<file path="src/rtl/edge_delay_defs.sv">
// Shared encodings for the edge delay buffer: edge-select modes and channel states.
package edge_delay_defs;

  typedef enum logic [1:0] {
    MODE_PASS = 2'b00,
    MODE_FALL = 2'b01,
    MODE_RISE = 2'b10,
    MODE_BOTH = 2'b11
  } mode_e;

  typedef enum logic {
    ST_SYNC = 1'b0,
    ST_WAIT = 1'b1
  } state_e;

  // True when the edge direction (rising = new input level) is delayed in mode m.
  function automatic logic edge_selected(input mode_e m, input logic rising);
    case (m)
      MODE_BOTH: edge_selected = 1'b1;
      MODE_RISE: edge_selected = rising;
      MODE_FALL: edge_selected = ~rising;
      default:   edge_selected = 1'b0;
    endcase
  endfunction

endpackage

</file>
<file path="src/rtl/edge_delay_channel.sv">
// One channel of the edge delay buffer: inertial delay of selected edges by a
// programmable cycle count captured when the delay starts.
module edge_delay_channel
  import edge_delay_defs::*;
#(
  parameter int unsigned W = 4
) (
  input  logic         clock,
  input  logic         reset_,
  input  logic         x,
  input  logic [W-1:0] dly,
  input  logic [1:0]   mode,
  output logic         z,
  output logic         busy
);

  state_e       state_q, state_d;
  logic [W-1:0] cnt_q, cnt_d;
  logic         z_q, z_d;

  always_comb begin
    state_d = state_q;
    cnt_d   = cnt_q;
    z_d     = z_q;
    case (state_q)
      ST_SYNC: begin
        if (x != z_q) begin
          // Edge arrives already counting: dly-1 so z updates exactly dly edges later.
          if (edge_selected(mode_e'(mode), x) && (dly != '0)) begin
            cnt_d   = dly - W'(1);
            state_d = ST_WAIT;
          end else begin
            z_d = x;
          end
        end
      end
      ST_WAIT: begin
        if (x == z_q) begin
          state_d = ST_SYNC;
        end else if (cnt_q == '0) begin
          z_d     = x;
          state_d = ST_SYNC;
        end else begin
          cnt_d = cnt_q - W'(1);
        end
      end
      default: state_d = ST_SYNC;
    endcase
  end

  always_ff @(posedge clock) begin
    if (!reset_) begin
      state_q <= ST_SYNC;
      cnt_q   <= '0;
      z_q     <= 1'b0;
    end else begin
      state_q <= state_d;
      cnt_q   <= cnt_d;
      z_q     <= z_d;
    end
  end

  assign z    = z_q;
  assign busy = (state_q == ST_WAIT);

endmodule

</file>
<file path="src/rtl/edge_delay_buffer.sv">
// N-channel clocked edge delay buffer; shared delay and mode fan out to
// independent per-channel delay FSMs.
module edge_delay_buffer #(
  parameter int unsigned N = 4,
  parameter int unsigned W = 4
) (
  input  logic         clock,
  input  logic         reset_,
  input  logic [N-1:0] x,
  input  logic [W-1:0] dly,
  input  logic [1:0]   mode,
  output logic [N-1:0] z,
  output logic [N-1:0] busy
);

  for (genvar i = 0; i < N; i++) begin : g_ch
    edge_delay_channel #(.W(W)) u_ch (
      .clock  (clock),
      .reset_ (reset_),
      .x      (x[i]),
      .dly    (dly),
      .mode   (mode),
      .z      (z[i]),
      .busy   (busy[i])
    );
  end

endmodule

</file>
<file path="config.mk">
export PLATFORM = ihp-sg13g2
export DESIGN_NAME = edge_delay_buffer
export DESIGN_NICKNAME = d
export VERILOG_FILES = /design/src/rtl/edge_delay_defs.sv /design/src/rtl/edge_delay_channel.sv /design/src/rtl/edge_delay_buffer.sv
export SDC_FILE = /design/constraint.sdc
export NUM_CORES = 1
export LEC_CHECK = 0
export BUFFER_PORTS_ARGS = -buffer_cell sg13g2_buf_2
export CAP_MARGIN = 20
export CORE_UTILIZATION = 59
export CTS_BUF_LIST = sg13g2_buf_8 sg13g2_buf_16
export CTS_CLUSTER_SIZE = 5
export DETAILED_ROUTE_END_ITERATION = 7
export PLACE_DENSITY = 0.85
export SYNTH_ARGS = -nofsm -noshare
export SYNTH_HDL_FRONTEND = slang
export SYNTH_SLANG_ARGS = --single-unit
</file>
<file path="constraint.sdc">
create_clock -name clock -period 1.3 [get_ports clock]
set_input_delay 0.39 -clock clock [delete_from_list [all_inputs] [get_ports clock]]
set_output_delay 0.39 -clock clock [all_outputs]
set_load 0.01 [all_outputs]
</file>
After elaboration in Yosys (flattened, before gate mapping)
Cells that the tools add are included.
{ "word_totals": {"regBits": 24} }
{ "op_classes": {"n_addsub": 5, "n_eq_ne": 35, "mux": 72, "bitwise": 8, "reduce_logical": 17} }
{ "op_table": {"columns": ["op", "n"], "rows": [
  ["two-way mux 4 bit", 16],
  ["two-way mux 1 bit", 40],
  ["inequality test 2 bit, second input constant", 16],
  ["case mux 4 bit (2 select lines)", 4],
  ["AND reduction 4 bit", 8],
  ["subtractor 4 x 1 -> 4 bit, second input constant", 5],
  ["logical NOT 4 bit", 4],
  ["inequality test 2 x 1 -> 1 bit, second input constant", 8],
  ["case mux 1 bit (2 select lines)", 8],
  ["case mux 1 bit (3 select lines)", 4],
  ["NOT 1 bit", 8],
  ["equality test 1 bit", 4],
  ["equality test 2 bit, second input constant", 2],
  ["logical AND 1 bit", 4],
  ["inequality test 1 bit", 4],
  ["nonzero test 4 bit", 1],
  ["equality test 2 x 1 -> 1 bit, second input constant", 1]
]} }

Logic depth before layout (Yosys ltp)
Gate-level depths: netlist (run 1).
{ "logic_depth": {"depth_word": 8, "depth_mapped": 7, "depth_no_buf": 5} }

Hierarchy
Synthesis (run 1) repeated with hierarchy kept, for this count alone.
{ "unflattened": {"hier_cells": 209, "hier_area_um2": 3057.1} }
{ "by_module_without_submodules": {"columns": ["mod", "instances", "cells_per_inst", "area_per_inst_um2", "seq_area_each_um2"], "rows": [
  ["edge_delay_channel at g_ch[1].u_ch ...", 2, 52, 752.9, 293.9],
  ["edge_delay_channel at g_ch[0].u_ch", 1, 53, 796.5, 293.9],
  ["edge_delay_channel at g_ch[3].u_ch", 1, 52, 754.8, 293.9]
]} }

Worst setup path after synthesis (run 1)
No wires, ideal clock.
{ "synth_path": {"path_kind": "input to register", "startpoint": "in dly[0]", "endpoint": "reg g_ch[3].u_ch.cnt_q[3]", "setup_ns": 0.119, "arrival_time_ns": 1.108, "setup_slack_ns": 0.073, "path_stages": 7, "n_path_buf": 2, "path_cell_list": "buf_16 or4_1 a21o_1 nand3_1 buf_4 nor4_1 or2_1"} }
{ "synth_via": {"elab_chain_len": 4, "elab_cells_between_ends": 8} }
{ "synth_rtl": {"columns": ["element", "line_no", "source"], "rows": [
  ["start, declared", "edge_delay_buffer.sv:10", "input logic [W-1:0] dly,"],
  ["subtractor 4 x 1 -> 4 bit or nonzero test 4 bit (tied branches)", "edge_delay_channel.sv:30, edge_delay_channel.sv:29", null],
  ["two-way mux 4 bit or logical AND 1 bit (tied branches)", "edge_delay_channel.sv:29", "if (edge_selected(mode_e'(mode), x) && (dly != '0)) begin"],
  ["two-way mux 4 bit or inequality test 2 x 1 -> 1 bit (tied branches)", null, null],
  ["case mux 4 bit (2 select lines) or AND reduction 4 bit (tied branches)", null, null],
  ["end signal, assigned", "edge_delay_channel.sv:58", "cnt_q <= cnt_d;"],
  ["end, declared", "edge_delay_channel.sv:18", "logic [W-1:0] cnt_q, cnt_d;"]
]} }
Parallel ways exist; a longest one is shown, timed or not. The select of a mux whose other input is x is not followed.
A chain may end at the register's enable or synchronous reset.

Worst setup path in the final report (run 1)
{ "layout_path": {"startpoint": "in dly[0]", "endpoint": "reg g_ch[3].u_ch.cnt_q[1]"} }
Same word-level chain as after synthesis.

==> metrics list, run 1 <==
- Wire segments on Metal3 add up to 2.02 mm in the final route.
- Area of the mapped netlist: about 2900 um2
* RSZ-0062 raised after global routing: false
- Clock-pin slew on the worst setup and hold paths: 30 ps
- Counting every instance in the synthesized netlist gives 197.
* Ant diodes: 0
- Number of distinct library cell variants in the gate-level netlist after synthesis: 36
- The worst setup path is captured at a flop.
- Number of warnings printed during yosys synthesis: 1
* Number of primary I/O pins: 20
- Final Instance Area: 3380 um2
- For the worst-skew pair, the clock arrives at the later sink with an insertion delay of ~140 ps.
* Total routed wirelength: 4.86 mm
- Grt total ovfl: 0
- Entering global routing, the biggest net connects 9 pins.
* WHS: between 300 and 400 ps
- Floorplan die width: about 110 um
- Across every metal layer, demand over resource in global routing totals 0.0661.
- Post-route insts no fill: 256
* H-tree levels: 2
- Antenna violations before repair: 0
- The final layout contains 270 nets.
- For this design the ratio of total power to cell area is 569 nW/um2.
* Antenna Violating Nets Remaining: 0
- In this run the vertical extent of the chip is 105 um.
- Starting DRC count in detailed routing: 94
- Port Buffers: 19
* Post-route Metal2 wirelength: ~2.7 mm
* Number of fill cells: 240
- TritonCTS built the clock tree.
* Post-detailed-route via-to-cell ratio: between 5 and 6
* Number of clock buffers inserted by TritonCTS: 5
- The clock arrives with ~0.20 ps of skew.
- Min cycle time layout: 1190 ps
* Register area share after synthesis: 0.406
- Detailed routing inserted a total of 1,439 vias.
- The via count of the first global-routing pass is 1,386.
* Starting utilization of the core area: 0.612
- Number of max-fanout violations in the final report: 0
* Area added between synthesis and finish: 16.6%
- The clock net in this run drives a total of 24 sinks.
- Core Box Area: 4740 um2
- In this run the cell area measured after placement is approximately 3200 um2.
- Setup violations remaining at the end of the flow were counted as 0.
- Classification of the worst setup path: in2reg
* Max clock buf depth: 2
- Dividing the final minimum period by the clock period gives 0.918.
- First drt pass iteration count: 4
- FMAX: approximately 840 MHz
* Count of final hold-check violations: 0
- After detailed routing, the average wire length per cell comes to 19.0 um.
* First-pass GRT wire length: ~8.1 mm
- Across the run, the number of max-cap violations was 0.
* Flip-flop and latch count after synthesis: 24
- # rows: 18
- Measured slew at the worst slew-check pin: 229 ps
- VDD sags by at most just under 6 mV.
* Critical path required time: around 1300 ps
* Status: finished clean
- DRC errors left: 0
* Arrival @ worst endpoint: 1220 ps
* Detailed placer's ending HPWL: approximately 3.7 mm
- Fraction of the core area covered by cells at the end of the flow: 0.714
- Counting tap cells, the placed design contains a total of 249 instances.
- Most common cell after layout, fill and taps aside: sg13g2_buf_1
- Along the worst path, the maximum fanout reaches 7.
- Static power due to leakage: 100 nW
- At the end of routability-driven placement, the weighted congestion stood at 0.490.
- Post-CTS Hold Buffers: 0
- In this run the tightest slew margin relative to its limit is 0.909.
- Leading cell types in the layout, fill and taps excluded: sg13g2_buf_1, sg13g2_dfrbpq_1, sg13g2_tiehi, sg13g2_o21ai_1, sg13g2_buf_2
* Pins Over Slew Limit: 0
- Buffer type at the clock tree root: sg13g2_buf_8
- Syn avg cell area: 14.7 um2
- Die Outline Area: about 11,000 um2
- The worst setup path is launched from a primary input.
- Share of cells above drive strength 1: 0.133
- After detailed routing, the Metal4 layer carries 181 um of wire.
* Tap cell count: 0
* Class of the tightest hold or removal check: reg2reg
- Routed signal wires occupy layers up through Metal4.
sequential cells by signal, indices dropped and copies added (netlist names):
name	count
g_ch.u_ch.busy	4
g_ch.u_ch.z	4
g_ch.u_ch.cnt_q	16
layout make-up:
type	instances	area [um2]	share of cell area
Sequential cell	24	1180	0.348
Inverter	10	54.4	0.0161
Multi-Input combinational cell	146	1470	0.434
Tie cell	24	174	0.0515
Timing Repair Buffer	47	392	0.116
Clock buffer	5	118	0.0349
kinds of logic (layout without fill, tap and decap cells):
family                 Yosys count  after routing  share of synthesized area
AND/OR/NAND/NOR                 91             91                      0.289
XOR/XNOR                         6              6                     0.0300
AO/OA/AOI/OAI                   43             43                      0.148
multiplexers                     6              6                     0.0382
other                            1             24                    0.00250
flip-flops                      24             24                      0.406
buffers and inverters           26             62                     0.0864
metrics by stage:
step	worst slack [ps]	setup TNS, ps	power [W]
final	106	0	0.00192
after global routing	5.31	0	0.00201
after CTS	25.8	0	0.00193
after detailed placement	-94.4	-283	0.00146
after global placement	-40.8	-85.0	0.00145
after floorplan	73.3	0	0.00138
routing by layer:
layer   global-route usage  vias up
Metal1                   -      785
Metal2               0.172      622
Metal3               0.101       32
Metal4                   0        0
Metal5                   0        -
worst max-delay path: stages:
cell and delay [ps]:
sg13g2_buf_2 60, sg13g2_or4_1 250, sg13g2_a21o_1 140, sg13g2_nand3_1 50
sg13g2_buf_4 120, sg13g2_buf_1 80, sg13g2_nand2b_1 70, sg13g2_a21oi_1 60
cell usage after synthesis:
library cell	n	area (um2)
sg13g2_or3_1	1	12.7
sg13g2_nand2_1	17	123
sg13g2_o21ai_1	23	209
sg13g2_buf_1	11	79.8
sg13g2_or2_1	2	18.1
sg13g2_tiehi	1	7.26
sg13g2_a221oi_1	1	14.5
sg13g2_nor4_1	3	32.7
sg13g2_a21oi_2	3	43.5
sg13g2_xnor2_1	3	43.5
sg13g2_nor2_1	14	102
sg13g2_nand3_1	6	54.4
sg13g2_and4_1	3	43.5
sg13g2_inv_1	10	54.4
sg13g2_nand2b_1	6	54.4
sg13g2_nand3b_1	3	38.1
sg13g2_and3_2	1	12.7
sg13g2_a22oi_1	2	21.7
sg13g2_buf_2	1	9.07
sg13g2_nand2_2	1	10.9
sg13g2_buf_8	2	47.2
sg13g2_nand4_1	6	65.3
sg13g2_a21oi_1	10	90.7
sg13g2_a21o_1	4	50.8
sg13g2_or4_1	1	14.5
sg13g2_mux2_2	1	20.0
sg13g2_buf_16	1	45.4
sg13g2_xor2_1	3	43.5
sg13g2_nor2b_1	12	109
sg13g2_and3_1	1	12.7
sg13g2_mux2_1	5	90.7
sg13g2_and2_1	7	63.5
sg13g2_nor3_2	1	16.3
sg13g2_buf_4	1	14.5
sg13g2_dfrbpq_1	24	1180
sg13g2_nor3_1	6	54.4
path summary, 6_finish.rpt:
kind	startpoint	to	slack, ps	cells after the start
worst min register to register	g_ch[3].u_ch.cnt_q[1]	g_ch[3].u_ch.cnt_q[1]	300	2
worst max register to register	g_ch[3].u_ch.busy	g_ch[3].u_ch.cnt_q[1]	270	7
worst max-delay path	dly[0]	g_ch[3].u_ch.cnt_q[1]	110	8
worst min-delay path	g_ch[3].u_ch.cnt_q[1]	g_ch[3].u_ch.cnt_q[1]	300	2
power breakdown:
part	switching, W	internal (W)	total, W
sequential	0.0000351	0.00109	0.00113
clock	0.000179	0.000284	0.000463
combinational	0.000180	0.000153	0.000334
timing repair:
action | in CTS | in global routing
setup endpoints to repair | 0 | 3
setup buffers | 0 | 2
gates resized for setup | 0 | 0
(Power assumes the default switching activity.)
==> inputs of run 2 (changes only) <==
--- a/config.mk
+++ b/config.mk
@@ -11,7 +11,7 @@
 export CTS_BUF_LIST = sg13g2_buf_8 sg13g2_buf_16
 export CTS_CLUSTER_SIZE = 5
 export DETAILED_ROUTE_END_ITERATION = 7
-export PLACE_DENSITY = 0.85
+export PLACE_DENSITY_LB_ADDON = 0.2
 export SYNTH_ARGS = -nofsm -noshare
 export SYNTH_HDL_FRONTEND = slang
 export SYNTH_SLANG_ARGS = --single-unit
==> metrics list, run 2 (synthesis results as in run 1) <==
* Port Buffers: 19 (unchanged)
- Status: finished clean (unchanged)
* Max Cap Violations: 0 (unchanged)
* RD Place Congestion: 0.478 (was 0.490)
- Via count of the first global-routing pass: 1,482 (was 1,386)
- Clock latency on the worst-skew pair: 140 ps (about the same)
* Vias post-DR: 1,507 (was 1,439)
- The flip-flop count of the largest register, all copies and words added is 16 (unchanged).
- The start point of the critical path is dly[0] (unchanged).
* FMAX: 844 MHz (was 838 MHz)
- The type of the worst setup path was in2reg (unchanged).
- The post-CTS setup-driven buffer insertion count came to 0 (unchanged).
- The area of the die is 11,000 um2 (unchanged).
- Share of total power in the clock network: 0.236 (was 0.240)
- RSZ-0062 raised after global routing: false (unchanged)
- Critical Path Start Type: primary input (unchanged)
* Count of final hold-check violations: 0 (unchanged)
- Buffer type at the clock tree root: sg13g2_buf_8 (unchanged)
- The antenna diode count is 0 (unchanged).
* Critical path required time: 1300 ps (was 1320 ps)
* Detailed placer's ending HPWL: 4.23 mm (was 3.74 mm)
- Total power per unit cell area: 573 nW/um2 (was 569 nW/um2)
- Number of max-fanout violations in the final report: 0 (unchanged)
* Final Instance Area: 3340 um2 (was 3380 um2)
- The H-tree depth came to 2 (unchanged).
- The final number of max-transition violations is 0 (unchanged).
- The number of nets in the final layout came to 265 (was 270).
- Period Utilization, post-route: 0.912 (was 0.918)
- First-pass GRT wire length: 8.55 mm (was 8.06 mm)
- Kind of end point of the critical path: flop (unchanged)
- Busiest layer in global routing: Metal2 (unchanged)
- The total chip power was 0.00192 W (about the same).
- Biggest register: g_ch.u_ch.cnt_q (unchanged)
* Maximum number of pins on one net before global-route repair: 9 (unchanged)
- Worst hold start: g_ch[1].u_ch.cnt_q[3] (was g_ch[3].u_ch.cnt_q[1])
* Worst ir drop on vdd: 5.38 mV (was 5.77 mV)
- GRT Resource Usage Total: 0.0701 (was 0.0661)
* Worst setup slack after layout: 115 ps (was 106 ps)
* DP Worst Slack: -33.5 ps (was -94.4 ps)
- Antenna violations before repair: 0 (unchanged)
* Post-route insts no fill: 251 (was 256)
- The Metal4 routing resource usage after global routing is 0.0165 (was 0).
* Post-DP Area: 3220 um2 (was 3240 um2)
- The worst hold path class was reg2reg (unchanged).
- Sw Share: 0.205 (about the same)
- The number of design-rule violations left by the first detailed-router iteration was 91 (was 94).
* Total routed wirelength: 5.22 mm (was 4.86 mm)
- Clock tree from TritonCTS: done (unchanged)
* Starting utilization of the core area: 0.612 (unchanged)
* Leading cell types in the layout, fill and taps excluded: sg13g2_dfrbpq_1, sg13g2_tiehi, sg13g2_o21ai_1, sg13g2_buf_2, sg13g2_buf_1 (was sg13g2_buf_1, sg13g2_dfrbpq_1, sg13g2_tiehi, sg13g2_o21ai_1, sg13g2_buf_2)
- Number of clock buffers inserted by TritonCTS: 5 (unchanged)
- The leakage dissipation is 105 nW (was 100 nW).
- Reg-to-Reg Start: g_ch[2].u_ch.busy (was g_ch[3].u_ch.busy)
* Slew HR: 0.901 (was 0.909)
- The well-tap cell count came to 0 (unchanged).
- Vertical die dimension: 105 um (unchanged)
- The register share of total power came to 0.590 (was 0.586).
* Critical-path maximum fanout: 6 (was 7)
- First drt pass iteration count: 4 (unchanged)
* Max clock buf depth: 2 (unchanged)
* Antenna Violating Nets Remaining: 0 (unchanged)
- Post-CTS Hold Buffers: 0 (unchanged)
* Arrival @ worst endpoint: 1190 ps (was 1220 ps)
* Number of instances in the placed design: 246 (was 249)
* WL per Instance: 20.8 um (was 19.0 um)
- The x dimension of the die came to 105 um (unchanged).
- Internal Pwr Total: 0.00152 W (was 0.00153 W)
- The worst-case clock skew came to 0.379 ps (was 0.196 ps).
- Post-cts gate resize count: 0 (unchanged)
- The fraction of power consumed by combinational cells came to 0.174 (about the same).
- Core Box Area: 4740 um2 (unchanged)
* Number of clock sinks: 24 (unchanged)
* Share of cells above drive strength 1: 0.143 (was 0.133)
- The transition at the pin with the smallest max-transition slack was 249 ps (was 229 ps).
* Setup slack of the most critical reg-to-reg path: 260 ps (was 270 ps)
- The overall overflow remaining after global route is 0 (unchanged).
- The number of ports placed on the die boundary was 20 (unchanged).
- Area added between synthesis and finish: 15.3% (was 16.6%)
* Post-detailed-route via-to-cell ratio: 6.00 (was 5.62)
- Metal3 capacity usage during global routing: 0.0915 (was 0.101)
- Clock-pin slew on the worst setup and hold paths: 30 ps (about the same)
- The fraction of Metal2 tracks used by global routing was 0.188 (was 0.172).
- # rows: 18 (unchanged)
- WHS: 315 ps (was 300 ps)
- Min cycle time layout: 1190 ps (about the same)
- The switching power summed over all nets came to 0.000392 W (was 0.000395 W).
- DRC errors left: 0 (unchanged)
- The number of endpoints failing setup at the final stage was 0 (unchanged).
## run 2: cell types whose count changed in the layout (fill, tap and decap cells not counted), sizes merged
cell | previous run | this run
buf | 52 | 47
## run 2: area by class of cell
type,count,area (um2)
clock buffers,5,118
multi-input cells,146,1470
flip-flops and latches,24,1180
repair buffers,42,354
inverters,10,54.4
fillers,230,1390
tie cells,24,174
## run 2: power by group through the flow
stage,logic [W],clock network (W),registers [W]
2_1_floorplan,0.000251,0,0.00113
3_3_place_gp,0.000312,0,0.00113
3_5_place_dp,0.000328,0,0.00114
4_1_cts,0.000331,0.000461,0.00113
5_1_grt,0.000371,0.000487,0.00114
6_report,0.000333,0.000452,0.00113
## run 2: final timing paths
path,end,depth (start not counted)
worst min-delay path,g_ch[1].u_ch.cnt_q[3],2
worst max-delay path,g_ch[3].u_ch.cnt_q[2],7
worst max register to register,g_ch[2].u_ch.cnt_q[3],6
worst min register to register,g_ch[1].u_ch.cnt_q[3],2
## run 2: metal layers
layer / routed length, um / share of wire
Metal2: 2710 / 0.52
Metal3: 1950 / 0.37
Metal4: 555 / 0.11
Metal5: 0 / 0
## run 2: per-stage QoR
step	TNS, ps	utilization
after global placement	0	0.681
after global routing	0	0.706
after detailed placement	-42.0	0.681
final	0	0.706
after CTS	0	0.706
after floorplan	0	-
## run 2: critical path: stages
cell and delay, ps:
sg13g2_buf_2 60, sg13g2_buf_1 120, sg13g2_nor3_1 170, sg13g2_nor2b_1 150, sg13g2_o21ai_1 120, sg13g2_nand2_1 80, sg13g2_o21ai_1 110
==> inputs of run 3 (changes only) <==
--- a/config.mk
+++ b/config.mk
@@ -7,7 +7,9 @@
 export LEC_CHECK = 0
 export BUFFER_PORTS_ARGS = -buffer_cell sg13g2_buf_2
 export CAP_MARGIN = 20
-export CORE_UTILIZATION = 59
+export CELL_PAD_IN_SITES_DETAIL_PLACEMENT = 1
+export CELL_PAD_IN_SITES_GLOBAL_PLACEMENT = 2
+export CORE_UTILIZATION = 41
 export CTS_BUF_LIST = sg13g2_buf_8 sg13g2_buf_16
 export CTS_CLUSTER_SIZE = 5
 export DETAILED_ROUTE_END_ITERATION = 7
==> constraint.sdc (replaced) <==
create_clock -name clock -period 1.5 [get_ports clock]
set_input_delay 0.45 -clock clock [delete_from_list [all_inputs] [get_ports clock]]
set_output_delay 0.45 -clock clock [all_outputs]
set_load 0.01 [all_outputs]
==> metrics list, run 3 (synthesis results as in run 1) <==
- Status: finished clean (unchanged).
* RSZ-0062 raised after global routing: false (unchanged)
- Number of clock sinks: 24 (unchanged)
- Number of cells on the worst hold path: 2 (unchanged)
- Net total in the final layout: 256 (was 265)
- The register with the highest flop count was g_ch.u_ch.cnt_q (unchanged).
* Post-CTS Hold Buffers: 0 (unchanged)
- The number of ports placed on the die boundary came to 20 (unchanged).
- Antenna Violating Nets Remaining: 0 (unchanged)
- The cell depth of the worst flop-to-flop path came to 6 (unchanged).
* Tap cell count: 0 (unchanged)
* Setup slack of the most critical reg-to-reg path: 410 ps (was 260 ps)
- The max capacitance violation total is 0 (unchanged).
- Die Outline Area: 14,200 um2 (was 11,000 um2)
- Critical-path maximum fanout: 7 (was 6)
- Count of final hold-check violations: 0 (unchanged)
* Critical path required time: 1510 ps (was 1300 ps)
- The core utilization of the finished layout is 0.493 (was 0.706).
- Buffering stage count on the worst path with inverters included: 2 (unchanged)
- Class of the tightest hold or removal check: reg2reg (unchanged)
- The setup total negative slack is 0 ps (unchanged).
* # rows: 21 (was 18)
- DRC errors left: 0 (unchanged)
- Crit path cell chain: buf_2 > or4_1 > a21o_1 > nand3_1 > buf_1 > o21ai_1 > a21oi_1 (was buf_2 > buf_1 > nor3_1 > nor2b_1 > o21ai_1 > nand2_1 > o21ai_1)
- The overall overflow remaining after global route was 0 (unchanged).
- The number of gates resized after CTS was 0 (unchanged).
- The leakage dissipation is 200 nW (was 105 nW).
- The number of CTS-inserted buffers was 5 (unchanged).
- The via count of the first global-routing pass is 1,510 (was 1,482).
- Period Utilization, post-route: 0.886
* Worst-case hold path end point: g_ch[1].u_ch.cnt_q[3] (unchanged)
* Total routed wirelength: 5.46 mm (was 5.22 mm)
- The total global-route track usage is 0.0569 (was 0.0701).
* Floorplan die width: 119 um (was 105 um)
* RR Endpoint: g_ch[3].u_ch.cnt_q[1] (was g_ch[2].u_ch.cnt_q[3])
- The worst-case clock skew came to 0.401 ps (was 0.379 ps).
* CP peak stage delay: 280 ps (was 170 ps)
- FMAX: between 700 and 800 MHz
- The average wire per standard cell is 22.5 um (was 20.8 um).
- The maximum number of pins on one net before global-route repair was 9 (unchanged).
* Reg-to-Reg Start: g_ch[3].u_ch.busy (was g_ch[2].u_ch.busy)
- RD Place Congestion: 0.505 (was 0.478)
- The clock insertion delay at the later pin of the skew report is 140 ps (about the same).
- The antenna diode count was 0 (unchanged).
* Leading cell types in the layout, fill and taps excluded: sg13g2_dfrbpq_1, sg13g2_tiehi, sg13g2_o21ai_1, sg13g2_buf_2, sg13g2_nand2_1 (was sg13g2_dfrbpq_1, sg13g2_tiehi, sg13g2_o21ai_1, sg13g2_buf_2, sg13g2_buf_1)
- The worst max-slew margin expressed relative to the limit is 0.903 (was 0.901).
- The layout overhead on the synthesized area was 12.8% (was 15.3%).
- Buffer type at the clock tree root: sg13g2_buf_8 (unchanged)
- The smallest clock period supported by the final layout is computed as 1330 ps.
* H-tree levels: 2 (unchanged)
* Final setup fails: 0 (unchanged)
* Pins Over Slew Limit: 0 (unchanged)
* Kind of end point of the critical path: flop (unchanged)
* Starting DRC count in detailed routing: 96 (was 91)
- Core Box Area: 6630 um2 (was 4740 um2)
- First-pass GRT wire length: 9.12 mm (was 8.55 mm)
- The CTS tree was done (unchanged).
* Measured slew at the worst slew-check pin: 243 ps (was 249 ps)
- Number of fill cells: 485 (was 230)
- Largest register FFs: 16 (unchanged)
- Number of max-fanout violations in the final report: 0 (unchanged)
- The deepest clock path buffer count is 2 (unchanged).
- The overall die height was 119 um (was 105 um).
* Post-detailed-route via-to-cell ratio: 5.87 (was 6.00)
- The data arrival time of the critical path is 1340 ps (was 1190 ps).
- Port Buffers: 19 (unchanged)
- Antenna violations before repair: 0 (unchanged)
- The kind of cell adding the most delay to the critical path is simple AND/OR/NAND/NOR gates (unchanged).
- Clock-pin slew on the worst setup and hold paths: 30 ps (about the same)
- The power density normalized to cell area came to 507 nW/um2 (was 573 nW/um2).
- Worst hold start: g_ch[1].u_ch.cnt_q[3] (unchanged)
* Starting utilization of the core area: 0.437 (was 0.612)
* First drt pass iteration count: 4 (unchanged)
- The via total after detailed routing came to 1,421 (was 1,507).
* Worst ir drop on vdd: 4.56 mV (was 5.38 mV)
- The type of the worst setup path was in2reg (unchanged).
* Crit path max-delay cell type: sg13g2_or4_1 (was sg13g2_nor3_1)
* Share of cells above drive strength 1: 0.136 (was 0.143)
- Critical Path Start Type: primary input (unchanged)
* Count of buffers added by post-CTS timing repair for setup: 0 (unchanged)
- Detailed placer's ending HPWL: 4.30 mm (was 4.23 mm)
## run 3: cell count changes in the layout (fill, tap and decap cells not counted), sizes merged
cell	change
buf	-9
## run 3: cell type report
type                       count  area [um2]  share of cell area
timing repair buffer          33         283              0.0865
multi-input combinational    146        1470               0.448
sequential                    24        1180               0.359
tie                           24         174              0.0532
clock buffer                   5         118              0.0361
inverter                      10        54.4              0.0166
## run 3: where the power goes
part           internal, W  total (W)  switching [W]
combinational     0.000121   0.000281       0.000159
sequential        0.000946   0.000977      0.0000308
clock             0.000246   0.000400       0.000155
## run 3: worst reg2reg max path, stage by stage (launching register included)
cell,delay [ps]
sg13g2_dfrbpq_1,240
sg13g2_nor2b_1,160
sg13g2_nand3b_1,160
sg13g2_nand3_1,100
sg13g2_buf_1,130
sg13g2_o21ai_1,100
sg13g2_a21oi_1,80
## run 3: layer usage
layer   routed length, um  share of wire  GRT usage  vias up
Metal4                123          0.023          0        0
Metal5                  0              0          0        -
Metal1                  -              -          -      757
Metal2               3060           0.56      0.153      640
Metal3               2270           0.42     0.0836       24
## run 3: how the worst max path moves through the flow
stage           start                     to  slack (ps)  cells past startpoint
2_1_floorplan  dly[0]  g_ch[3].u_ch.cnt_q[3]         210                      7
3_3_place_gp   dly[0]  g_ch[0].u_ch.cnt_q[0]          60                      7
3_5_place_dp   dly[0]  g_ch[3].u_ch.cnt_q[1]          10                      7
4_1_cts        dly[0]  g_ch[3].u_ch.cnt_q[1]         170                      7
5_1_grt        dly[0]  g_ch[3].u_ch.cnt_q[3]          30                      7
6_report       dly[0]  g_ch[3].u_ch.cnt_q[1]         170                      7
## run 3: stage by stage
stage,area (um2),total power (W),std cells,hold slack [ps],setup WS (ps)
final,3270,0.00166,242,305,171
after detailed placement,3150,0.00126,237,298,14.5
after CTS,3270,0.00167,242,309,168
after floorplan,3070,0.00119,220,280,213
after global placement,3150,0.00125,237,289,62.3
after global routing,3270,0.00174,242,323,34.6
